This design was run with a modified .lib file in place of the original IHP SG13G2 PDK's. Gate delays, capacitances and power were changed (see the excerpt below), so these are not the results of the original IHP SG13G2. The PDK's .lef, .gds and wire RC files are unchanged.

`config.mk`:
```
export PLATFORM = ihp-sg13g2
export DESIGN_NAME = seg7_scan_display
export DESIGN_NICKNAME = d
export VERILOG_FILES = /design/src/rtl/seg7_pkg.sv /design/src/rtl/hex_to_seg7.sv /design/src/rtl/seg7_scan_display.sv
export SDC_FILE = /design/constraint.sdc
export NUM_CORES = 1
export LEC_CHECK = 0
export ABC_AREA = 1
export BUFFER_PORTS_ARGS = -buffer_cell sg13g2_buf_4
export CAP_MARGIN = 20
export CORE_MARGIN = 22
export CORE_UTILIZATION = 30
export DETAILED_ROUTE_END_ITERATION = 6
export GPL_TIMING_DRIVEN = 0
export LIB_FILES = /design/modified/sg13g2_stdcell_typ_1p20V_25C.lib
export PLACE_DENSITY = 0.53
export SLEW_MARGIN = 10
export SYNTH_ARGS = -nofsm -noshare
export SYNTH_HDL_FRONTEND = slang
export SYNTH_SLANG_ARGS = --single-unit
```
`constraint.sdc`:
```
create_clock -name clk -period 2 [get_ports clk]
set_clock_uncertainty 0.05 [all_clocks]
set_input_delay 0.2 -clock clk [delete_from_list [all_inputs] [get_ports clk]]
set_output_delay 0.2 -clock clk [all_outputs]
set_load 0.02 [all_outputs]
```
`src/rtl/seg7_pkg.sv`:
```
// Shared types, constants and helpers for the 4-digit scanned 7-segment display.
package seg7_pkg;

  typedef logic [1:0] digit_idx_t;

  localparam logic [6:0] SEG_BLANK = 7'b1111111;

  // Active-low {g,f,e,d,c,b,a}; entry n is the glyph for hex digit n.
  localparam logic [15:0][6:0] HEX_SEG = {
    7'b0001110, 7'b0000110, 7'b0100001, 7'b1000110,  // F E d C
    7'b0000011, 7'b0001000, 7'b0010000, 7'b0000000,  // b A 9 8
    7'b1111000, 7'b0000010, 7'b0010010, 7'b0011001,  // 7 6 5 4
    7'b0110000, 7'b0100100, 7'b1111001, 7'b1000000   // 3 2 1 0
  };

  // Index of the most significant nonzero nibble; 0 when the value is all zero.
  function automatic digit_idx_t msd_nibble(input logic [15:0] v);
    digit_idx_t m;
    m = '0;
    for (int i = 1; i < 4; i++) begin
      if (v[4*i +: 4] != 4'h0) m = digit_idx_t'(i);
    end
    return m;
  endfunction

endpackage

```
`src/rtl/hex_to_seg7.sv`:
```
// Combinational hex nibble to active-low 7-segment glyph.
module hex_to_seg7
  import seg7_pkg::*;
(
  input  logic [3:0] nibble,
  output logic [6:0] seg
);

  assign seg = HEX_SEG[nibble];

endmodule

```
`src/rtl/seg7_scan_display.sv`:
```
// Latches ALU result/Zero via load/ack and scans it onto a 4-digit common-anode display,
// swapping in new data only at frame boundaries.
module seg7_scan_display
  import seg7_pkg::*;
#(
  parameter int SCAN_DIV = 50000,
  parameter int LZ_BLANK = 1
) (
  input  logic        clk,
  input  logic        reset,
  input  logic        load,
  input  logic [15:0] data_in,
  input  logic        zero_in,
  output logic        ack,
  output logic [6:0]  seg,
  output logic        dp,
  output logic [3:0]  an
);

  localparam int PW = $clog2(SCAN_DIV);
  localparam logic [PW-1:0] PS_LAST = PW'(SCAN_DIV - 1);

  logic [PW-1:0] prescaler_q, prescaler_d;
  digit_idx_t    digit_q, digit_d;
  logic [15:0]   shadow_q, shadow_d, active_q, active_d;
  logic          shadow_zero_q, shadow_zero_d, active_zero_q, active_zero_d;
  logic          pending_q, pending_d, ack_q, ack_d;
  logic [6:0]    seg_q, seg_d;
  logic          dp_q, dp_d;
  logic [3:0]    an_q, an_d;

  logic          wrap;
  logic [3:0]    nibble;
  logic [6:0]    nibble_seg;
  digit_idx_t    msd;

  assign wrap = (prescaler_q == PS_LAST);

  always_comb begin
    prescaler_d   = wrap ? '0 : prescaler_q + 1'b1;
    digit_d       = wrap ? digit_q + 1'b1 : digit_q;
    shadow_d      = shadow_q;
    shadow_zero_d = shadow_zero_q;
    active_d      = active_q;
    active_zero_d = active_zero_q;
    pending_d     = pending_q;
    ack_d         = load;
    if (wrap && (digit_q == 2'd3) && pending_q) begin
      active_d      = shadow_q;
      active_zero_d = shadow_zero_q;
      pending_d     = 1'b0;
    end
    // A load in the boundary cycle lands after the swap and waits for the next frame.
    if (load) begin
      shadow_d      = data_in;
      shadow_zero_d = zero_in;
      pending_d     = 1'b1;
    end
  end

  // Outputs are derived from next-state values so the registered drive lines up with the slot.
  assign nibble = active_d[{digit_d, 2'b00} +: 4];
  assign msd    = msd_nibble(active_d);

  hex_to_seg7 u_hex (
    .nibble (nibble),
    .seg    (nibble_seg)
  );

  always_comb begin
    an_d  = 4'b1111;
    seg_d = SEG_BLANK;
    dp_d  = 1'b1;
    if (prescaler_d != '0) begin
      an_d[digit_d] = 1'b0;
      seg_d = ((LZ_BLANK != 0) && (digit_d > msd)) ? SEG_BLANK : nibble_seg;
      dp_d  = !((digit_d == 2'd0) && active_zero_d);
    end
  end

  always_ff @(posedge clk or negedge reset) begin
    if (!reset) begin
      prescaler_q   <= '0;
      digit_q       <= '0;
      shadow_q      <= '0;
      shadow_zero_q <= 1'b0;
      active_q      <= '0;
      active_zero_q <= 1'b0;
      pending_q     <= 1'b0;
      ack_q         <= 1'b0;
      seg_q         <= SEG_BLANK;
      dp_q          <= 1'b1;
      an_q          <= 4'b1111;
    end else begin
      prescaler_q   <= prescaler_d;
      digit_q       <= digit_d;
      shadow_q      <= shadow_d;
      shadow_zero_q <= shadow_zero_d;
      active_q      <= active_d;
      active_zero_q <= active_zero_d;
      pending_q     <= pending_d;
      ack_q         <= ack_d;
      seg_q         <= seg_d;
      dp_q          <= dp_d;
      an_q          <= an_d;
    end
  end

  assign ack = ack_q;
  assign seg = seg_q;
  assign dp  = dp_q;
  assign an  = an_q;

endmodule

```
`ihp-sg13g2_excerpts/config.mk`:
```
# From ihp-sg13g2/config.mk (excerpt)
# A value set with ?= is a default, which the design's own settings replace.
export DONT_USE_CELLS += \
sg13g2_lgcp_1 \
sg13g2_sighold \
sg13g2_slgcp_1 \
sg13g2_dfrbp_2
export IO_PLACER_V ?= Metal2
export IO_PLACER_H ?= Metal3
export MIN_ROUTING_LAYER    ?= Metal2
export MAX_ROUTING_LAYER    ?= Metal5
```
`ihp-sg13g2_excerpts/tech.lef`:
```
# From ihp-sg13g2/lef/sg13g2_tech.lef (excerpt)
LAYER Metal2
  TYPE ROUTING ;
  DIRECTION VERTICAL ;
  PITCH 0.48 ;
  WIDTH 0.20 ;
END Metal2
LAYER Metal3
  TYPE ROUTING ;
  DIRECTION HORIZONTAL ;
  PITCH 0.42 ;
  WIDTH 0.20 ;
END Metal3
LAYER Metal4
  TYPE ROUTING ;
  DIRECTION VERTICAL ;
  PITCH 0.48 ;
  WIDTH 0.20 ;
END Metal4
LAYER Metal5
  TYPE ROUTING ;
  DIRECTION HORIZONTAL ;
  PITCH 0.42 ;
  WIDTH 0.20 ;
END Metal5
# From ihp-sg13g2/lef/sg13g2_stdcell.lef (excerpt)
SITE CoreSite
  CLASS CORE ;
  SIZE 0.48 BY 3.78 ;
END CoreSite
```
`ihp-sg13g2_excerpts/setRC.tcl`:
```
# From ihp-sg13g2/setRC.tcl (excerpt)
# kohm/um and pF/um, for estimates until the routed wires are extracted.
set_layer_rc -layer Metal2 -resistance 2.53519E-03 -capacitance 1.69121E-04
set_layer_rc -layer Metal3 -resistance 1.54329E-03 -capacitance 1.82832E-04
set_layer_rc -layer Metal4 -resistance 6.31424E-04 -capacitance 1.66454E-04
set_layer_rc -layer Metal5 -resistance 6.84051E-04 -capacitance 8.57431E-05
set_wire_rc -signal -resistance 2.07259E-03 -capacitance 1.73072E-04
set_wire_rc -clock -resistance 2.48603E-03 -capacitance 1.44812E-04
```
`ihp-sg13g2_excerpts/modified/cells.lib`:
```
/* modified .lib (not the original values) */
/* An excerpt, not the whole library; the values are the modified ones that the flow read. It holds,
   for a selection of cell families, the type with the most total area after synthesis of the first
   run. It also covers part of the worst setup path after layout of the first run. Some of that
   path's arcs have their delay table, with only the index points near the path's slews and loads.
   Of an arc's conditions, only those that set its delay on the path are kept. Further tables are
   examples, with their first few index points only. Everything else is left out. */
/* /design/modified/sg13g2_stdcell_typ_1p20V_25C.lib (modified) */
library (sg13g2_stdcell_typ_1p20V_25C) {
  delay_model : table_lookup;
  capacitive_load_unit (1,pf);
  leakage_power_unit : "1pW";
  time_unit : "1ns";
  voltage_unit : "1V";
  input_threshold_pct_fall : 50;
  input_threshold_pct_rise : 50;
  nom_voltage : 1.2;
  output_threshold_pct_fall : 50;
  output_threshold_pct_rise : 50;
  slew_lower_threshold_pct_fall : 20;
  slew_lower_threshold_pct_rise : 20;
  slew_upper_threshold_pct_fall : 80;
  slew_upper_threshold_pct_rise : 80;
  power_lut_template (POWER_7x7ds1) {
    variable_1 : input_transition_time;
    variable_2 : total_output_net_capacitance;
  }
  lu_table_template (TIMING_DELAY_7x7ds1) {
    variable_1 : input_net_transition;
    variable_2 : total_output_net_capacitance;
  }
  power_lut_template (passive_POWER_7x1ds1) {
    variable_1 : input_transition_time;
  }
  cell (sg13g2_a21oi_1) {
    area : 9.072;
    cell_leakage_power : 98.4502;
    pin (Y) {
      direction : "output";
      function : "!((A1*A2)+B1)";
      timing () {
        related_pin : "A1";
        timing_sense : negative_unate;
        timing_type : combinational;
        cell_rise (TIMING_DELAY_7x7ds1) {
          index_1 ("0.0186, 0.0966");
          index_2 ("0.001, 0.0234");
          values ( \
            "0.0455029, 0.173342", \
            "0.0704684, 0.204827" \
          );
        }
      }
    }
    pin (A1) {
      direction : "input";
      capacitance : 0.00289336;
      rise_capacitance : 0.00286648;
      fall_capacitance : 0.00292024;
    }
    pin (A2) {
      direction : "input";
      capacitance : 0.00292751;
      rise_capacitance : 0.00297199;
      fall_capacitance : 0.00288303;
    }
    pin (B1) {
      direction : "input";
      capacitance : 0.00276316;
      rise_capacitance : 0.00283085;
      fall_capacitance : 0.00269548;
    }
  }
  cell (sg13g2_and3_1) {
    area : 12.7008;
    cell_leakage_power : 137.862;
    pin (X) {
      direction : "output";
      function : "(A*B*C)";
      timing () {
        related_pin : "A";
        timing_sense : positive_unate;
        timing_type : combinational;
        cell_rise (TIMING_DELAY_7x7ds1) {
          index_1 ("0.0186, 0.0966, 0.174");
          index_2 ("0.001, 0.0234");
          values ( \
            "0.0764153, 0.140682", \
            "0.103445, 0.168145", \
            "0.123122, 0.189127" \
          );
        }
      }
    }
    pin (A) {
      direction : "input";
      capacitance : 0.00192715;
      rise_capacitance : 0.00192174;
      fall_capacitance : 0.00193255;
    }
    pin (B) {
      direction : "input";
      capacitance : 0.00191095;
      rise_capacitance : 0.00194296;
      fall_capacitance : 0.00187894;
    }
    pin (C) {
      direction : "input";
      capacitance : 0.00191708;
      rise_capacitance : 0.00195822;
      fall_capacitance : 0.00187595;
    }
  }
  cell (sg13g2_buf_1) {
    area : 7.2576;
    pin (X) {
      direction : "output";
      function : "A";
      timing () {
        related_pin : "A";
        timing_sense : positive_unate;
        timing_type : combinational;
        cell_rise (TIMING_DELAY_7x7ds1) {
          index_1 ("0.0186, 0.0966");
          index_2 ("0.039, 0.0648, 0.108");
          values ( \
            "0.139824, 0.203121, 0.308853", \
            "0.16973, 0.232927, 0.338821" \
          );
        }
      }
    }
    pin (A) {
      direction : "input";
      capacitance : 0.00181071;
      rise_capacitance : 0.00183418;
      fall_capacitance : 0.00178724;
    }
  }
  cell (sg13g2_buf_4) {
    area : 14.5152;
    cell_leakage_power : 212.533;
    pin (X) {
      direction : "output";
      function : "A";
    }
    pin (A) {
      direction : "input";
      capacitance : 0.00296172;
      rise_capacitance : 0.00308736;
      fall_capacitance : 0.00283609;
    }
  }
  cell (sg13g2_dfrbpq_1) {
    area : 48.9888;
    cell_leakage_power : 260.363;
    pin (Q) {
      direction : "output";
      function : "IQ";
      timing () {
        related_pin : "CLK";
        timing_sense : non_unate;
        timing_type : rising_edge;
        cell_rise (TIMING_DELAY_7x7ds1) {
          index_1 ("0.0186, 0.0966");
          index_2 ("0.001, 0.0234");
          values ( \
            "0.162564, 0.230418", \
            "0.201638, 0.27009" \
          );
        }
      }
    }
    pin (CLK) {
      direction : "input";
      capacitance : 0.00238192;
      rise_capacitance : 0.00255364;
      fall_capacitance : 0.00218159;
      internal_power () {
        rise_power (passive_POWER_7x1ds1) {
          index_1 ("0.0186, 0.0966, 0.174");
          values ( \
            "0.00894791, 0.00863501, 0.00865639" \
          );
        }
      }
    }
    pin (D) {
      direction : "input";
      capacitance : 0.00122087;
      rise_capacitance : 0.0012122;
      fall_capacitance : 0.00122956;
    }
    pin (RESET_B) {
      direction : "input";
      capacitance : 0.00437453;
      rise_capacitance : 0.00438307;
      fall_capacitance : 0.00436741;
    }
    ff (IQ,IQN) {
      clear : "RESET_B'";
      clocked_on : "CLK";
      next_state : "D";
    }
  }
  cell (sg13g2_inv_1) {
    area : 5.4432;
    cell_leakage_power : 43.4722;
    pin (Y) {
      direction : "output";
      function : "!(A)";
      timing () {
        related_pin : "A";
        timing_sense : negative_unate;
        timing_type : combinational;
        cell_rise (TIMING_DELAY_7x7ds1) {
          index_1 ("0.0186, 0.0966, 0.174");
          index_2 ("0.001, 0.0234");
          values ( \
            "0.013984, 0.0577299", \
            "0.0270867, 0.0866177", \
            "0.0336323, 0.1095" \
          );
        }
      }
    }
    pin (A) {
      direction : "input";
      capacitance : 0.00246601;
      rise_capacitance : 0.00251051;
      fall_capacitance : 0.00242151;
    }
  }
  cell (sg13g2_mux2_1) {
    area : 18.144;
    cell_leakage_power : 263.583;
    pin (X) {
      direction : "output";
      function : "(!S*A0)+(S*A1)";
      timing () {
        related_pin : "A0";
        timing_sense : positive_unate;
        timing_type : combinational;
        cell_rise (TIMING_DELAY_7x7ds1) {
          index_1 ("0.0186, 0.0966, 0.174");
          index_2 ("0.001, 0.0234");
          values ( \
            "0.0847611, 0.160528", \
            "0.122863, 0.198986", \
            "0.14879, 0.225872" \
          );
        }
      }
      internal_power () {
        related_pin : "S";
        rise_power (POWER_7x7ds1) {
          index_1 ("0.0186, 0.0966, 0.174");
          index_2 ("0.001, 0.0234, 0.039");
          values ( \
            "0.00599067, 0.00624186, 0.00626001", \
            "0.00593038, 0.00616884, 0.00620739", \
            "0.00590979, 0.00610152, 0.00614218" \
          );
        }
      }
    }
    pin (A0) {
      direction : "input";
      capacitance : 0.00244688;
      rise_capacitance : 0.00248425;
      fall_capacitance : 0.00240951;
    }
    pin (A1) {
      direction : "input";
      capacitance : 0.00253846;
      rise_capacitance : 0.00257567;
      fall_capacitance : 0.00250124;
    }
    pin (S) {
      direction : "input";
      capacitance : 0.00444427;
      rise_capacitance : 0.004485;
      fall_capacitance : 0.00440355;
    }
  }
  cell (sg13g2_nand2_1) {
    area : 7.2576;
    cell_leakage_power : 78.8082;
    pin (Y) {
      direction : "output";
      function : "!(A*B)";
      timing () {
        related_pin : "B";
        timing_sense : negative_unate;
        timing_type : combinational;
        cell_fall (TIMING_DELAY_7x7ds1) {
          index_1 ("0.0186, 0.0966, 0.174");
          index_2 ("0.001, 0.0234, 0.039");
          values ( \
            "0.0234908, 0.0858773, 0.128546", \
            "0.0399952, 0.11059, 0.153784", \
            "0.0495607, 0.131561, 0.176881" \
          );
        }
      }
    }
    pin (A) {
      direction : "input";
      capacitance : 0.00271277;
      rise_capacitance : 0.00275198;
      fall_capacitance : 0.00267357;
    }
    pin (B) {
      direction : "input";
      capacitance : 0.00279943;
      rise_capacitance : 0.00291027;
      fall_capacitance : 0.00268859;
    }
  }
  cell (sg13g2_nor2_1) {
    area : 7.2576;
    cell_leakage_power : 93.7036;
    pin (Y) {
      direction : "output";
      function : "!(A+B)";
      internal_power () {
        related_pin : "B";
        rise_power (POWER_7x7ds1) {
          index_1 ("0.0186, 0.0966");
          index_2 ("0.001, 0.0234, 0.039");
          values ( \
            "0.00156733, 0.00186049, 0.00186224", \
            "0.0015088, 0.00168276, 0.00170768" \
          );
        }
      }
    }
    pin (A) {
      direction : "input";
      capacitance : 0.00331434;
      rise_capacitance : 0.00328328;
      fall_capacitance : 0.00334541;
    }
    pin (B) {
      direction : "input";
      capacitance : 0.00318178;
      rise_capacitance : 0.00326212;
      fall_capacitance : 0.00310142;
    }
  }
  cell (sg13g2_nor4_2) {
    area : 21.7728;
    pin (Y) {
      direction : "output";
      function : "!(A+B+C+D)";
      timing () {
        related_pin : "D";
        timing_sense : negative_unate;
        timing_type : combinational;
        cell_rise (TIMING_DELAY_7x7ds1) {
          index_1 ("0.0966, 0.174");
          index_2 ("0.001, 0.0468, 0.078");
          values ( \
            "0.0501916, 0.212008, 0.319554", \
            "0.0605578, 0.227845, 0.335287" \
          );
        }
      }
    }
    pin (A) {
      direction : "input";
      capacitance : 0.00627718;
      rise_capacitance : 0.00620466;
      fall_capacitance : 0.00634969;
    }
    pin (B) {
      direction : "input";
      capacitance : 0.0062317;
      rise_capacitance : 0.00621279;
      fall_capacitance : 0.00625061;
    }
    pin (C) {
      direction : "input";
      capacitance : 0.00618255;
      rise_capacitance : 0.00621316;
      fall_capacitance : 0.00615193;
    }
    pin (D) {
      direction : "input";
      capacitance : 0.00603203;
      rise_capacitance : 0.00623336;
      fall_capacitance : 0.00583069;
    }
  }
  cell (sg13g2_o21ai_1) {
    area : 9.072;
    cell_leakage_power : 83.5824;
    pin (Y) {
      direction : "output";
      function : "!((A1+A2)*B1)";
      timing () {
        related_pin : "B1";
        timing_sense : negative_unate;
        timing_type : combinational;
        when : "(!A1 * A2)";
        cell_rise (TIMING_DELAY_7x7ds1) {
          index_1 ("0.0186, 0.0966");
          index_2 ("0.001, 0.0234");
          values ( \
            "0.0152026, 0.0602405", \
            "0.0289954, 0.0854085" \
          );
        }
      }
    }
    pin (A1) {
      direction : "input";
      capacitance : 0.00269724;
      rise_capacitance : 0.00277134;
      fall_capacitance : 0.00262314;
    }
    pin (A2) {
      direction : "input";
      capacitance : 0.00267248;
      rise_capacitance : 0.00282203;
      fall_capacitance : 0.00252293;
    }
    pin (B1) {
      direction : "input";
      capacitance : 0.0025677;
      rise_capacitance : 0.0026397;
      fall_capacitance : 0.00249571;
    }
  }
  cell (sg13g2_xnor2_1) {
    area : 14.5152;
    cell_leakage_power : 103.227;
    pin (Y) {
      direction : "output";
      function : "!(A^B)";
      timing () {
        related_pin : "A";
        timing_sense : non_unate;
        timing_type : combinational;
        cell_rise (TIMING_DELAY_7x7ds1) {
          index_1 ("0.0186, 0.0966");
          index_2 ("0.001, 0.0234");
          values ( \
            "0.042429, 0.145404", \
            "0.0639115, 0.170495" \
          );
        }
      }
    }
    pin (A) {
      direction : "input";
      capacitance : 0.00618397;
      rise_capacitance : 0.00622048;
      fall_capacitance : 0.00614746;
    }
    pin (B) {
      direction : "input";
      capacitance : 0.00559714;
      rise_capacitance : 0.00562057;
      fall_capacitance : 0.00557371;
    }
  }
}
```
# results with the modified .lib
== After elaboration in Yosys (flattened, before gate mapping) ==
Memory sizes are Yosys's and may differ from the RTL's.
Index checks and enable logic that the tools add are counted.
Word-level totals
  ROM bits: 112
  flip-flop bits (word level): 66
  word-level logic and storage cells: 49
  memories kept: 1
Operators by class
  shifts and indexed selects: 1
  $add $sub $neg: 2
  mux-type cells: 16
  bitwise logic cells: 1
  reduce and logical (&&, ||, !) cells: 11
  order comparisons: 4
  equal/unequal tests: 2
Memory list
  (no name shown): depth 16, width 7, read ports 1, clocked after memory_dff 0, write ports 0, line hex_to_seg7.sv:9  | assign seg = HEX_SEG[nibble];
Operator list (number)
  $mux W16: 2
  $mux W7: 3
  $add A16 B1 Y16 const B: 1
  $eq A16 B16 Y1 const B: 1
  $reduce_bool A16 Y1: 1
  $shiftx A16 B5 Y4: 1
  $reduce_bool A4 Y1: 3
  $mux W1: 6
  $mux W2: 3
  $lt A4 B5 Y1 const B: 1
  $logic_and A1 B1 Y1: 4
  $mux W4: 1
  $not A4 Y4: 1
  $lt A2 B3 Y1 const B: 1
  $add A2 B1 Y2 const B: 1
  $demux W1 S2: 1
  $eq A2 B2 Y1 const B: 1
  $ge A2 B1 Y1 const B: 1
  $gt A2 B2 Y1: 1
  $logic_not A2 Y1: 1
  $reduce_bool A2 Y1: 1
  $logic_not A1 Y1: 1

== Depth between registers and ports, before layout ==
Gate-level depths: netlist of the first run.
  word-level depth: 11
  mapped depth: 18
  depth with buffers taken out: 18

== Modules after synthesis ==
From an unflattened synthesis of the first run, not the netlist that was laid out.
Second synthesis, totals
  cell total of the unflattened synthesis: 341
  area, all modules: 5662.7 µm²
By module, submodules not included
  seg7_scan_display: area each 5327.0 µm², times used 1, sequential area each 3233.3 µm², cells each 305
  hex_to_seg7: area each 335.7 µm², times used 1, sequential area each 0.0 µm², cells each 36

== Worst setup path after synthesis of the first run ==
OpenSTA, ideal clock, no wires.
  kind: reg-to-reg
  start point: register prescaler_q[0]
  end point: register seg_q[0] (netlist: seg[0])
  data arrival time: 0.920 ns
  library setup time: 0.120 ns
  setup slack: 0.910 ns
  buffers on the path: 1
  stages on the path, launching flop included: 14
  clock period less this slack: 1.090 ns
  data required time: 1.830 ns
  cell sequence: dfrbpq_1 nand2_2 nor3_2 nand3_1 nor4_2 buf_8 nor2b_2 nor2_2 nor2_1 nor2_2 nand2_2 o21ai_1 o21ai_1 nor2_1
Between the ends
  longest elaborated chain between the ends: 11
  elaborated cells on any way between the ends: 20
  those cells by class: 1 x add/sub; 1 x order compare; 1 x eq/ne; 1 x shift; 9 x mux; 6 x reduce/logical; 1 x memory
Ends and longest elaborated chain
  from (decl): line seg7_scan_display.sv:23  | logic [PW-1:0] prescaler_q, prescaler_d;
  from (signal assigned): line seg7_scan_display.sv:95  | prescaler_q <= prescaler_d;
  parallel branches: the longest is 10 deep, another holds $mem_v2 Z16 W7
  $mux W7 (*): line seg7_scan_display.sv:74  | if (prescaler_d != '0) begin
  to (signal assigned): line seg7_scan_display.sv:103  | seg_q <= seg_d;
  to (decl): line seg7_scan_display.sv:28  | logic [6:0] seg_q, seg_d;
Every way passes the cells marked *. The select of a mux whose other input is x is not followed.
A chain may end at the register's enable or synchronous reset.

== Worst setup path in the final report of the first run ==
  start point: register prescaler_q[0]
  end point: register seg_q[2] (netlist: seg[2])
Same word-level chain as after synthesis.

== Use of the excerpt's cells after synthesis of the first run ==
Instances and area
  dfrbpq_1: number 66, total area 3233.3 µm²
  nor2_1: number 86, total area 624.2 µm²
  mux2_1: number 17, total area 308.4 µm²
  nand2_1: number 39, total area 283.0 µm²
  inv_1: number 49, total area 266.7 µm²
  o21ai_1: number 17, total area 154.2 µm²
  xnor2_1: number 3, total area 43.5 µm²
  buf_4: number 2, total area 29.0 µm²
  a21oi_1: number 3, total area 27.2 µm²
  buf_1: number 3, total area 21.8 µm²
  nor4_2: number 1, total area 21.8 µm²
  and3_1: number 1, total area 12.7 µm²
  other types (14): number 81, total area 829.2 µm²
  total: number 368, total area 5855.1 µm²

== Slew, load and delay along the final worst setup path of the first run ==
With extracted wires. A load is pins plus wire; the timer also models wire resistance, so a delay can differ from the table's value at that load.
Launch
  kind: reg-to-reg
  clock arrival at the launching flip-flop: 0.2245 ns
Arc by arc
  dfrbpq_1: timing arc CLK->Q, transitions rise->rise, wire delay to the input 0.0000 ns, input transition 0.0214 ns, load 0.0168 pF, arc delay 0.2118 ns, output arrival 0.4363 ns
  nand2_2: timing arc B->Y, transitions rise->fall, wire delay to the input 0.0001 ns, input transition 0.0793 ns, load 0.0189 pF, arc delay 0.0636 ns, output arrival 0.4999 ns
  nor3_2: timing arc C->Y, transitions fall->rise, wire delay to the input 0.0002 ns, input transition 0.0487 ns, load 0.0185 pF, arc delay 0.0784 ns, output arrival 0.5785 ns
  nand3_1: timing arc B->Y, transitions rise->fall, wire delay to the input 0.0002 ns, input transition 0.0856 ns, load 0.0184 pF, arc delay 0.1249 ns, output arrival 0.7036 ns
  nor4_2: timing arc D->Y, transitions fall->rise, wire delay to the input 0.0003 ns, input transition 0.1157 ns, load 0.0413 pF, arc delay 0.1958 ns, output arrival 0.8996 ns
  buf_8: timing arc A->X, transitions rise->rise, wire delay to the input 0.0014 ns, input transition 0.2278 ns, load 0.0186 pF, arc delay 0.1213 ns, output arrival 1.0223 ns
  buf_1: timing arc A->X, transitions rise->rise, wire delay to the input 0.0002 ns, input transition 0.0286 ns, load 0.0419 pF, arc delay 0.1505 ns, output arrival 1.1730 ns
  nor2_1: timing arc B->Y, transitions rise->fall, wire delay to the input 0.0006 ns, input transition 0.1547 ns, load 0.0071 pF, arc delay 0.0448 ns, output arrival 1.2183 ns
  nor2_2: timing arc A->Y, transitions fall->rise, wire delay to the input 0.0000 ns, input transition 0.0304 ns, load 0.0202 pF, arc delay 0.0584 ns, output arrival 1.2767 ns
  o21ai_1: timing arc A2->Y, transitions rise->fall, wire delay to the input 0.0004 ns, input transition 0.0575 ns, load 0.0042 pF, arc delay 0.0378 ns, output arrival 1.3150 ns
  nor2_1: timing arc A->Y, transitions fall->rise, wire delay to the input 0.0000 ns, input transition 0.0294 ns, load 0.0166 pF, arc delay 0.0795 ns, output arrival 1.3944 ns
  nor2_1: timing arc B->Y, transitions rise->fall, wire delay to the input 0.0003 ns, input transition 0.0876 ns, load 0.0102 pF, arc delay 0.0412 ns, output arrival 1.4360 ns
  o21ai_1: timing arc B1->Y, transitions fall->rise, wire delay to the input 0.0000 ns, input transition 0.0292 ns, load 0.0083 pF, arc delay 0.0322 ns, output arrival 1.4682 ns
  nand2_1: timing arc B->Y, transitions rise->fall, wire delay to the input 0.0001 ns, input transition 0.0669 ns, load 0.0036 pF, arc delay 0.0415 ns, output arrival 1.5098 ns
  nor2_1: timing arc B->Y, transitions fall->rise, wire delay to the input 0.0000 ns, input transition 0.0312 ns, load 0.0029 pF, arc delay 0.0292 ns, output arrival 1.5391 ns
At the end point
  data arrival time: 1.5391 ns
  data required time: 2.0552 ns
  setup slack: 0.5161 ns

# results with the modified .lib
==> impl_metrics.csv, run 1 <==
group,metric,value,unit
outcome,outcome,"complete, but fails checks",
outcome,violations,"max-fanout violations",
finish,fillCellCount,1215,
synthesis,synth_fp_nets,388,
critical_path,cp.arrival,1.54,ns
clock_network,cts.sinks,66,
synthesis,syn_inst,368,
clock_network,cts_root_buffer,"buf_8",
run,cap_violations,0,
power_and_ir_drop,vdd_drop_max,8.49,mV
place,place_congestion,0.486,
sta,setup_ws,0.516,ns
floorplanning,io_pins,33,
synthesis,ys_types,26,
finish,nets,457,
sta,slew_headroom,0.909,
power_and_ir_drop,power_density,473,nW/um^2
floorplanning,initial_core_util,0.309,
sta,finalSetupTns,0,ns
min_path,min_path_cells,3,
synthesis,ys_ff_latch,66,
global_routing,antenna_found_initial,0,
finish,final_core_util,0.385,
global_routing,gr-total-overflow,0,
global_routing,grt_pass1_vias,2654,
routing,firstDrtPassIters,4,
clock_network,cts_made_buffers,17,
floorplanning,die_area,33700,um^2
clock_network,ctsResizeCount,0,
floorplanning,n_tap_cell,0,
finish,antenna_cells,0,
sta,post-route-min-period,1.48,ns
sta,fin_crit_sh,0.742,
routing,post_drt_wl_per_cell,22.5,um
sta,drv_fanout,1,
critical_path,worst_setup_path_end_kind,"register",
synthesis,synth-warning-count,1,
place,place_hpwl,7870,um
clock_network,cts.htree.levels,4,
power_and_ir_drop,power,3.44,mW
finish,final_area,7280,um^2
place,dp_slack,0.512,ns
critical_path,worstPathRequired,2.06,ns
floorplanning,die-width,184,um
routing,wirelength,10100,um
critical_path,path_max_fanout,8,
global_routing,track_usage,0.0432,
synthesis,yosysSeqAreaShare,0.552,
sta,setup_viol,0,
sta,fin_hold_ws,0.0479,ns
clock_network,tritoncts,"built",
routing,vias,2416,
place,portBuffers,32,
synthesis,synth.avg_cell_area,15.9,um^2
routing,drt_iter0_markers,50,
sta,rsz0062_at_grt,"false",
finish,drive_gt1_frac,0.176,
routing,drc,0,
floorplanning,core_area,18900,um^2
synthesis,syn_area,5860,um^2
finish,fin_cells,449,
routing,viasPerCell,5.38,
min_path,hp-class,"in -> reg",
sta,max_freq,674,MHz
critical_path,worstSetupPathType,"reg -> reg",
global_routing,grt_pass1_wl,16000,um
floorplanning,die_h,184,um
sta,hold_viol_final,0,
finish,synthToLayoutAreaGrowth,24.4,%
clock_network,cts.path.max_buffers,2,
floorplanning,num_rows,36,
place,placed_area,6440,um^2
clock_network,clk_pin_slew_worst_paths,0.02,ns
routing,final_antenna_net_count,0,
clock_network,worstSkewPairLatency,0.23,ns
global_routing,grt_max_degree,17,
power_and_ir_drop,leakage,669,nW
critical_path,r2r_cells,14,
sta,worstMarginPinSlew,0.228,ns
critical_path,start_kind,"register",
sta,drv_slew,0,
place,placed_cells,417,
[cell usage after synthesis]
cell type / count / area share
nor2_1: 86 / 0.11
dfrbpq_1: 66 / 0.55
inv_1: 49 / 0.046
nand2_1: 39 / 0.048
nor2b_1: 21 / 0.033
nor3_1: 21 / 0.033
mux2_1: 17 / 0.053
o21ai_1: 17 / 0.026
nand2_2: 10 / 0.019
nor2_2: 9 / 0.017
nor2b_2: 5 / 0.011
nand3_1: 4 / 0.0062
a21oi_1: 3 / 0.0046
buf_1: 3 / 0.0037
xnor2_1: 3 / 0.0074
xor2_1: 3 / 0.0074
buf_4: 2 / 0.0050
nand2b_1: 2 / 0.0031
a21o_1: 1 / 0.0022
and2_1: 1 / 0.0015
and3_1: 1 / 0.0022
buf_8: 1 / 0.0040
inv_2: 1 / 0.0012
nand4_1: 1 / 0.0019
nor3_2: 1 / 0.0028
nor4_2: 1 / 0.0037
[worst max-delay path: stages, from the launching register on]
cell	delay, ns
dfrbpq_1	0.21
nand2_2	0.06
nor3_2	0.08
nand3_1	0.12
nor4_2	0.20
buf_8	0.12
buf_1	0.15
nor2_1	0.04
nor2_2	0.06
o21ai_1	0.04
nor2_1	0.08
nor2_1	0.04
o21ai_1	0.03
nand2_1	0.04
nor2_1	0.03
[final cells by class]
cell class | count | area (um^2) | area share
buffer | 6 | 74.4 | 0.0102
clock buffer | 17 | 749 | 0.103
clock inverter | 14 | 76.2 | 0.0105
inverter | 50 | 274 | 0.0376
multi-input combinational | 246 | 2270 | 0.312
sequential | 66 | 3230 | 0.444
timing repair buffer | 50 | 604 | 0.0829
[registers in the layout, indices dropped and copies added (netlist names)]
signal and count:
shadow_q 16, an 4, dp 1, shadow_zero_q 1
prescaler_q 16, ack 1, active_q 16, pending_q 1
active_zero_q 1, digit_q 2, seg 7
[where the power goes]
part / switching, mW / internal, mW / total [mW]
Clock: 0.422 / 1.48 / 1.91
Combinational: 0.0283 / 0.0463 / 0.0747
Sequential: 0.0123 / 1.45 / 1.46
[per-layer routing]
metal / GRT usage / wire length [um] / vias to the layer above
Metal1: - / - / 1345
Metal2: 0.0954 / 4920 / 1056
Metal3: 0.0788 / 5050 / 15
Metal4: 0 / 123 / 0
Metal5: 0 / 0 / -
[cells in the final DEF (no fill, tap or decap), drive strengths merged]
| cell | instances |
|---|---|
| nor2 | 95 |
| buf | 72 |
| dfrbpq | 66 |
| inv | 64 |
| nand2 | 49 |
| nor2b | 26 |
| nor3 | 22 |
| o21ai | 17 |
| mux2 | 17 |
| nand3 | 4 |
| a21oi | 3 |
| xnor2 | 3 |
| xor2 | 3 |
| nand2b | 2 |
| nor4 | 1 |
| nand4 | 1 |
| and2 | 1 |
| and3 | 1 |
| a21o | 1 |
| dlygate4sd3 | 1 |
[final timing paths]
path                                start              to  slack [ns]
max                        prescaler_q[0]          seg[2]        0.52
min                           data_in[10]    shadow_q[10]        0.05
max reg2reg                prescaler_q[0]          seg[2]        0.52
min reg2reg                  shadow_q[10]    shadow_q[10]        0.21
max in group asynchronous           reset  prescaler_q[4]        1.14
min in group asynchronous           reset    shadow_q[14]        0.28
[logic make-up after synthesis]
kind of cell	after synthesis	synth area share
AO/OA/AOI/OAI	21	0.0332
buffers and inverters	56	0.0595
flip-flops	66	0.552
XOR/XNOR	6	0.0149
AND/OR/NAND/NOR	202	0.288
multiplexers	17	0.0527
[timing repair]
item / 4_1_cts / 5_1_grt
hold buffers: 1 / 0
endpoints found under the hold margin: 1 / 0
setup buffers: 0 / 0
Note: power is estimated with default switching activity, not from simulation.
==> inputs of run 2 (changes only) <==
PLACE_DENSITY = 0.54   (was 0.53)
clock period = 1.24 ns   (was 2 ns; I/O delays follow)
# results with the modified .lib
==> run 2 against run 1 <==
The run ends with max-fanout violations, negative setup slack unresolved; combinational power is 91% higher; sequential power is 62% higher; register-to-register slack worse by 0.53 ns; clock-buffer cell count stayed put; power is 62% higher; critical endpoint is now seg[3].
==> impl_metrics.csv, run 2 (synthesized netlist as in run 1, its figures left out) <==
group,metric,value,unit
clock_network,cts.sinks,66,
floorplanning,die-width,184,um
routing,wl_metal3,5010,um
finish,antenna_cells,0,
finish,final_common_cell,"nor2_1",
finish,fillCellCount,1167,
critical_path,cp-endpoint,"seg[3]",
sta,setup_viol,2,
power_and_ir_drop,leakage,631,nW
critical_path,cp.arrival,1.32,ns
place,portBuffers,32,
run,cap_violations,0,
place,placed_area,6440,um^2
sta,finalSetupTns,-0.0181,ns
critical_path,ff2ff_setup_slack,-0.01,ns
clock_network,cts.path.max_buffers,2,
critical_path,start_kind,"register",
sta,drv_slew,0,
finish,nets,501,
sta,fin_crit_sh,1.01,
routing,final_antenna_net_count,0,
floorplanning,core_area,18900,um^2
sta,drv_fanout,1,
sta,rsz0062_at_grt,"true",
routing,wl_metal4,126,um
routing,drc,0,
clock_network,cts_root_buffer,"buf_8",
sta,worstMarginPinSlew,0.198,ns
floorplanning,die_h,184,um
global_routing,top_usage_layer,"Metal2",
sta,hold_viol_final,0,
global_routing,grt_pass1_wl,16400,um
finish,final_cell_mix,"nor2_1, inv_1, dfrbpq_1, buf_1, nor2_2",
clock_network,cts_made_buffers,17,
global_routing,track_usage,0.0434,
routing,viasPerCell,5.28,
min_path,min_from,"data_in[3]",
global_routing,grt_max_degree,17,
critical_path,worst_setup_path_end_kind,"register",
critical_path,r2r_start,"prescaler_q[14]",
finish,final_core_util,0.428,
outcome,outcome,"complete, but fails checks",
floorplanning,num_rows,36,
finish,final_area,8100,um^2
global_routing,grt_util_metal2,0.0984,
sta,post-route-min-period,1.25,ns
routing,vias,2601,
sta,max_freq,800,MHz
outcome,violations,"max-fanout violations, negative setup slack",
power_and_ir_drop,power_density,688,nW/um^2
global_routing,gr-total-overflow,0,
critical_path,r2r-end,"seg[3]",
routing,metal2_length,5490,um
global_routing,use_metal4,0,
global_routing,antenna_found_initial,0,
critical_path,worstPathRequired,1.31,ns
routing,drt_iter0_markers,84,
routing,firstDrtPassIters,4,
floorplanning,n_tap_cell,0,
power_and_ir_drop,power,5.58,mW
routing,wirelength,10600,um
critical_path,path_max_fanout,6,
power_and_ir_drop,vdd_drop_max,11.3,mV
sta,setup_ws,-0.0102,ns
sta,slew_headroom,0.921,
clock_network,clk_pin_slew_worst_paths,0.02,ns
global_routing,metal3_usage,0.0775,
clock_network,cts.htree.levels,4,
critical_path,cp-startpoint,"prescaler_q[14]",
finish,top_regs,"active_q (16), prescaler_q (16), shadow_q (16)",
clock_network,worstSkewPairLatency,0.23,ns
place,place_congestion,0.477,
routing,post_drt_wl_per_cell,21.6,um
global_routing,grt_pass1_vias,2747,
finish,synthToLayoutAreaGrowth,38.4,%
finish,drive_gt1_frac,0.331,
floorplanning,io_pins,33,
place,place_hpwl,7700,um
clock_network,tritoncts,"built",
floorplanning,die_area,33700,um^2
min_path,hp-class,"in -> reg",
critical_path,r2r_cells,18,
critical_path,worstSetupPathType,"reg -> reg",
floorplanning,initial_core_util,0.309,
[run 2: where the power goes]
part	total (mW)	switching, mW	internal [mW]
clock network	3.07	0.681	2.39
logic	0.143	0.0470	0.0955
registers	2.36	0.0206	2.34
[run 2: final cells by class]
class	count	area, um^2	area share
Clock buffer	17	749	0.0925
Clock inverter	14	76.2	0.00941
Inverter	50	288	0.0356
Sequential cell	66	3260	0.402
Buffer	5	50.8	0.00627
Timing Repair Buffer	95	1160	0.143
Multi-Input combinational cell	246	2520	0.311
[run 2: what timing repair did]
action / in CTS / in global routing
hold endpoints to repair: 2 / 9
resized for setup: 31 / 67
endpoints found under the setup margin: 10 / 13
hold buffers: 2 / 9
setup buffers: 16 / 20
pin swaps: 7 / 30
[run 2: worst min-delay path by stage]
stage	to	slack [ns]	depth (start not counted)
after detailed placement	ack	0.16	1
after floorplan	ack	0.11	0
after CTS	shadow_q[9]	0.02	2
after global routing	shadow_q[4]	0.00002	2
final	shadow_q[3]	0.04	2
after global placement	ack	0.16	1
[run 2: through the flow]
step	setup slack [ns]	hold slack (ns)	std cells
after CTS	0.00155	0.0208	466
final	-0.0102	0.0415	493
after detailed placement	-0.255	0.163	417
after global routing	-0.0518	0.0000152	493
after global placement	-0.0715	0.163	400
after floorplan	0.150	0.108	368
[run 2: worst max-delay path, cell delays in order, from the launching register on]
cell and delay, ns:
dfrbpq_1 0.19, inv_2 0.03, nor2_2 0.03, nand2_2 0.05, nor2_2 0.03, nand3_1 0.10
nor4_2 0.12, buf_8 0.11, buf_1 0.06, nor2b_1 0.02, nor2_2 0.04, nor2_2 0.02
nor2_2 0.03, nand2_2 0.07, buf_2 0.08, nor2_2 0.04, nor2_2 0.02, o21ai_1 0.05
nor2b_1 0.02
[run 2: layer usage]
metal   up-vias  share of wire
Metal2     1138           0.52
Metal1     1438              -
Metal4        0          0.012
Metal5        -              0
Metal3       25           0.47
==> inputs of run 3 (changes only) <==
CORE_MARGIN = not set   (was 22)
# results with the modified .lib
==> run 3 against run 2 <==
The flow still finishes with violations (max-fanout violations, negative setup slack); global-route usage rose by 0.75 points; setup slack got worse by 0.052 ns; hold slack got worse by 0.0046 ns; sequential cell count did not move; register-to-register slack got worse by 0.05 ns; maximum frequency fell by 4.0%; largest cell class unchanged.
==> impl_metrics.csv, run 3 (synthesized netlist as in run 1, its figures left out) <==
group,metric,value,unit
global_routing,metal3_usage,0.0831,
floorplanning,num_rows,36,
routing,wl_metal3,4960,um
sta,fin_hold_ws,0.0369,ns
clock_network,cts.htree.levels,4,
sta,drv_slew,0,
sta,worstMarginPinSlew,0.217,ns
min_path,hp-class,"in -> reg",
routing,final_antenna_net_count,0,
routing,wirelength,10900,um
global_routing,grt_pass1_wl,17300,um
global_routing,grt_util_metal2,0.125,
sta,max_freq,768,MHz
critical_path,start_kind,"register",
global_routing,grt_pass1_vias,2830,
routing,viasPerCell,5.33,
finish,fin_cells,488,
critical_path,worstSetupPathType,"reg -> reg",
critical_path,cp.arrival,1.37,ns
global_routing,antenna_found_initial,0,
outcome,violations,"max-fanout violations, negative setup slack",
routing,vias,2603,
critical_path,r2r_start,"prescaler_q[14]",
clock_network,cts_root_buffer,"buf_8",
clock_network,cts_made_buffers,17,
finish,nets,496,
routing,metal2_length,5780,um
routing,drc,0,
place,place_congestion,0.471,
clock_network,cts.path.max_buffers,2,
outcome,outcome,"complete, but fails checks",
floorplanning,io_pins,33,
critical_path,path_max_fanout,6,
place,portBuffers,32,
global_routing,track_usage,0.0509,
routing,firstDrtPassIters,4,
finish,final_cell_mix,"nor2_1, inv_1, dfrbpq_1, buf_1, nand2_1",
global_routing,gr-total-overflow,0,
finish,synthToLayoutAreaGrowth,34.1,%
place,placed_area,6440,um^2
floorplanning,die_h,175,um
finish,top_regs,"active_q (16), prescaler_q (16), shadow_q (16)",
floorplanning,core_area,18900,um^2
clock_network,tritoncts,"built",
power_and_ir_drop,vdd_drop_max,14.7,mV
floorplanning,initial_core_util,0.309,
power_and_ir_drop,leakage,642,nW
clock_network,clk_pin_slew_worst_paths,0.02,ns
finish,final_area,7850,um^2
floorplanning,n_tap_cell,0,
sta,setup_viol,7,
global_routing,grt_max_degree,17,
critical_path,r2r-end,"seg[3]",
clock_network,worstSkewPairLatency,0.23,ns
floorplanning,die_area,30500,um^2
sta,post-route-min-period,1.30,ns
sta,drv_fanout,1,
finish,drive_gt1_frac,0.275,
clock_network,cts.sinks,66,
routing,drt_iter0_markers,138,
floorplanning,die-width,175,um
finish,antenna_cells,0,
min_path,min_path_cells,2,
global_routing,top_usage_layer,"Metal2",
finish,final_common_cell,"nor2_1",
run,cap_violations,0,
sta,rsz0062_at_grt,"true",
sta,fin_crit_sh,1.05,
sta,slew_headroom,0.913,
min_path,holdPathEnd,"shadow_zero_q",
sta,setup_ws,-0.0617,ns
critical_path,worstPathRequired,1.30,ns
critical_path,ff2ff_setup_slack,-0.06,ns
finish,final_core_util,0.414,
critical_path,worst_setup_path_end_kind,"register",
routing,post_drt_wl_per_cell,22.3,um
place,place_hpwl,7630,um
place,placed_cells,417,
sta,hold_viol_final,0,
critical_path,r2r_cells,17,
global_routing,use_metal4,0,
power_and_ir_drop,power_density,708,nW/um^2
min_path,min_from,"zero_in",
routing,wl_metal4,157,um
## run 3: layout make-up
type                       count  area (um^2)
fill                        1188        11100
timing repair buffer          89          992
buffer                         6         74.4
inverter                      50          281
multi-input combinational    246         2420
clock inverter                14         76.2
clock buffer                  17          749
sequential                    66         3250
## run 3: how the worst max path moves through the flow
stage | slack (ns) | to | start | cells past startpoint
6_report | -0.06 | seg[3] | prescaler_q[14] | 17
5_1_grt | -0.16 | seg[3] | prescaler_q[14] | 19
4_1_cts | -0.007 | seg[0] | prescaler_q[14] | 17
3_5_place_dp | -0.24 | seg[2] | prescaler_q[0] | 14
3_3_place_gp | -0.07 | seg[2] | prescaler_q[0] | 13
2_1_floorplan | 0.15 | seg[0] | prescaler_q[0] | 13
## run 3: power breakdown
group          total (mW)  switching (mW)  internal, mW
clock network        3.08           0.682          2.39
registers            2.36          0.0218          2.34
logic               0.123          0.0451        0.0781
total                5.56           0.749          4.81
## run 3: metrics by stage
stage | setup WS, ns | power, mW | setup TNS, ns
after floorplan | 0.150 | 2.40 | 0
after global routing | -0.158 | 5.71 | -1.15
after CTS | -0.00680 | 5.61 | -0.0297
after global placement | -0.0679 | 2.48 | -0.414
after detailed placement | -0.239 | 2.49 | -1.62
final | -0.0617 | 5.56 | -0.346
## run 3: layer usage
metal | part of all wire | vias to the layer above
Metal5 | 0 | -
Metal2 | 0.53 | 1143
Metal3 | 0.46 | 30
Metal4 | 0.014 | 0
Metal1 | - | 1430
## run 3: timing repair
action | in CTS | in global routing
setup endpoints to repair | 9 | 16
pin swaps | 12 | 13
hold buffers | 2 | 0
gates resized for setup | 41 | 23
endpoints found under the hold margin | 2 | 0
setup buffers | 34 | 6
## run 3: worst max-delay path, stage by stage (launching register included)
cell      delay, ns
dfrbpq_2       0.20
inv_4          0.02
nor2_2         0.03
nand2_2        0.05
nor2_2         0.03
nand3_1        0.08
buf_2          0.09
nor4_2         0.12
buf_8          0.11
nor2b_1        0.02
nor2_2         0.06
nor2_1         0.03
nor2_1         0.04
nand2_2        0.07
nand2_1        0.06
nor2_1         0.03
nor2_1         0.03
nor2b_1        0.05
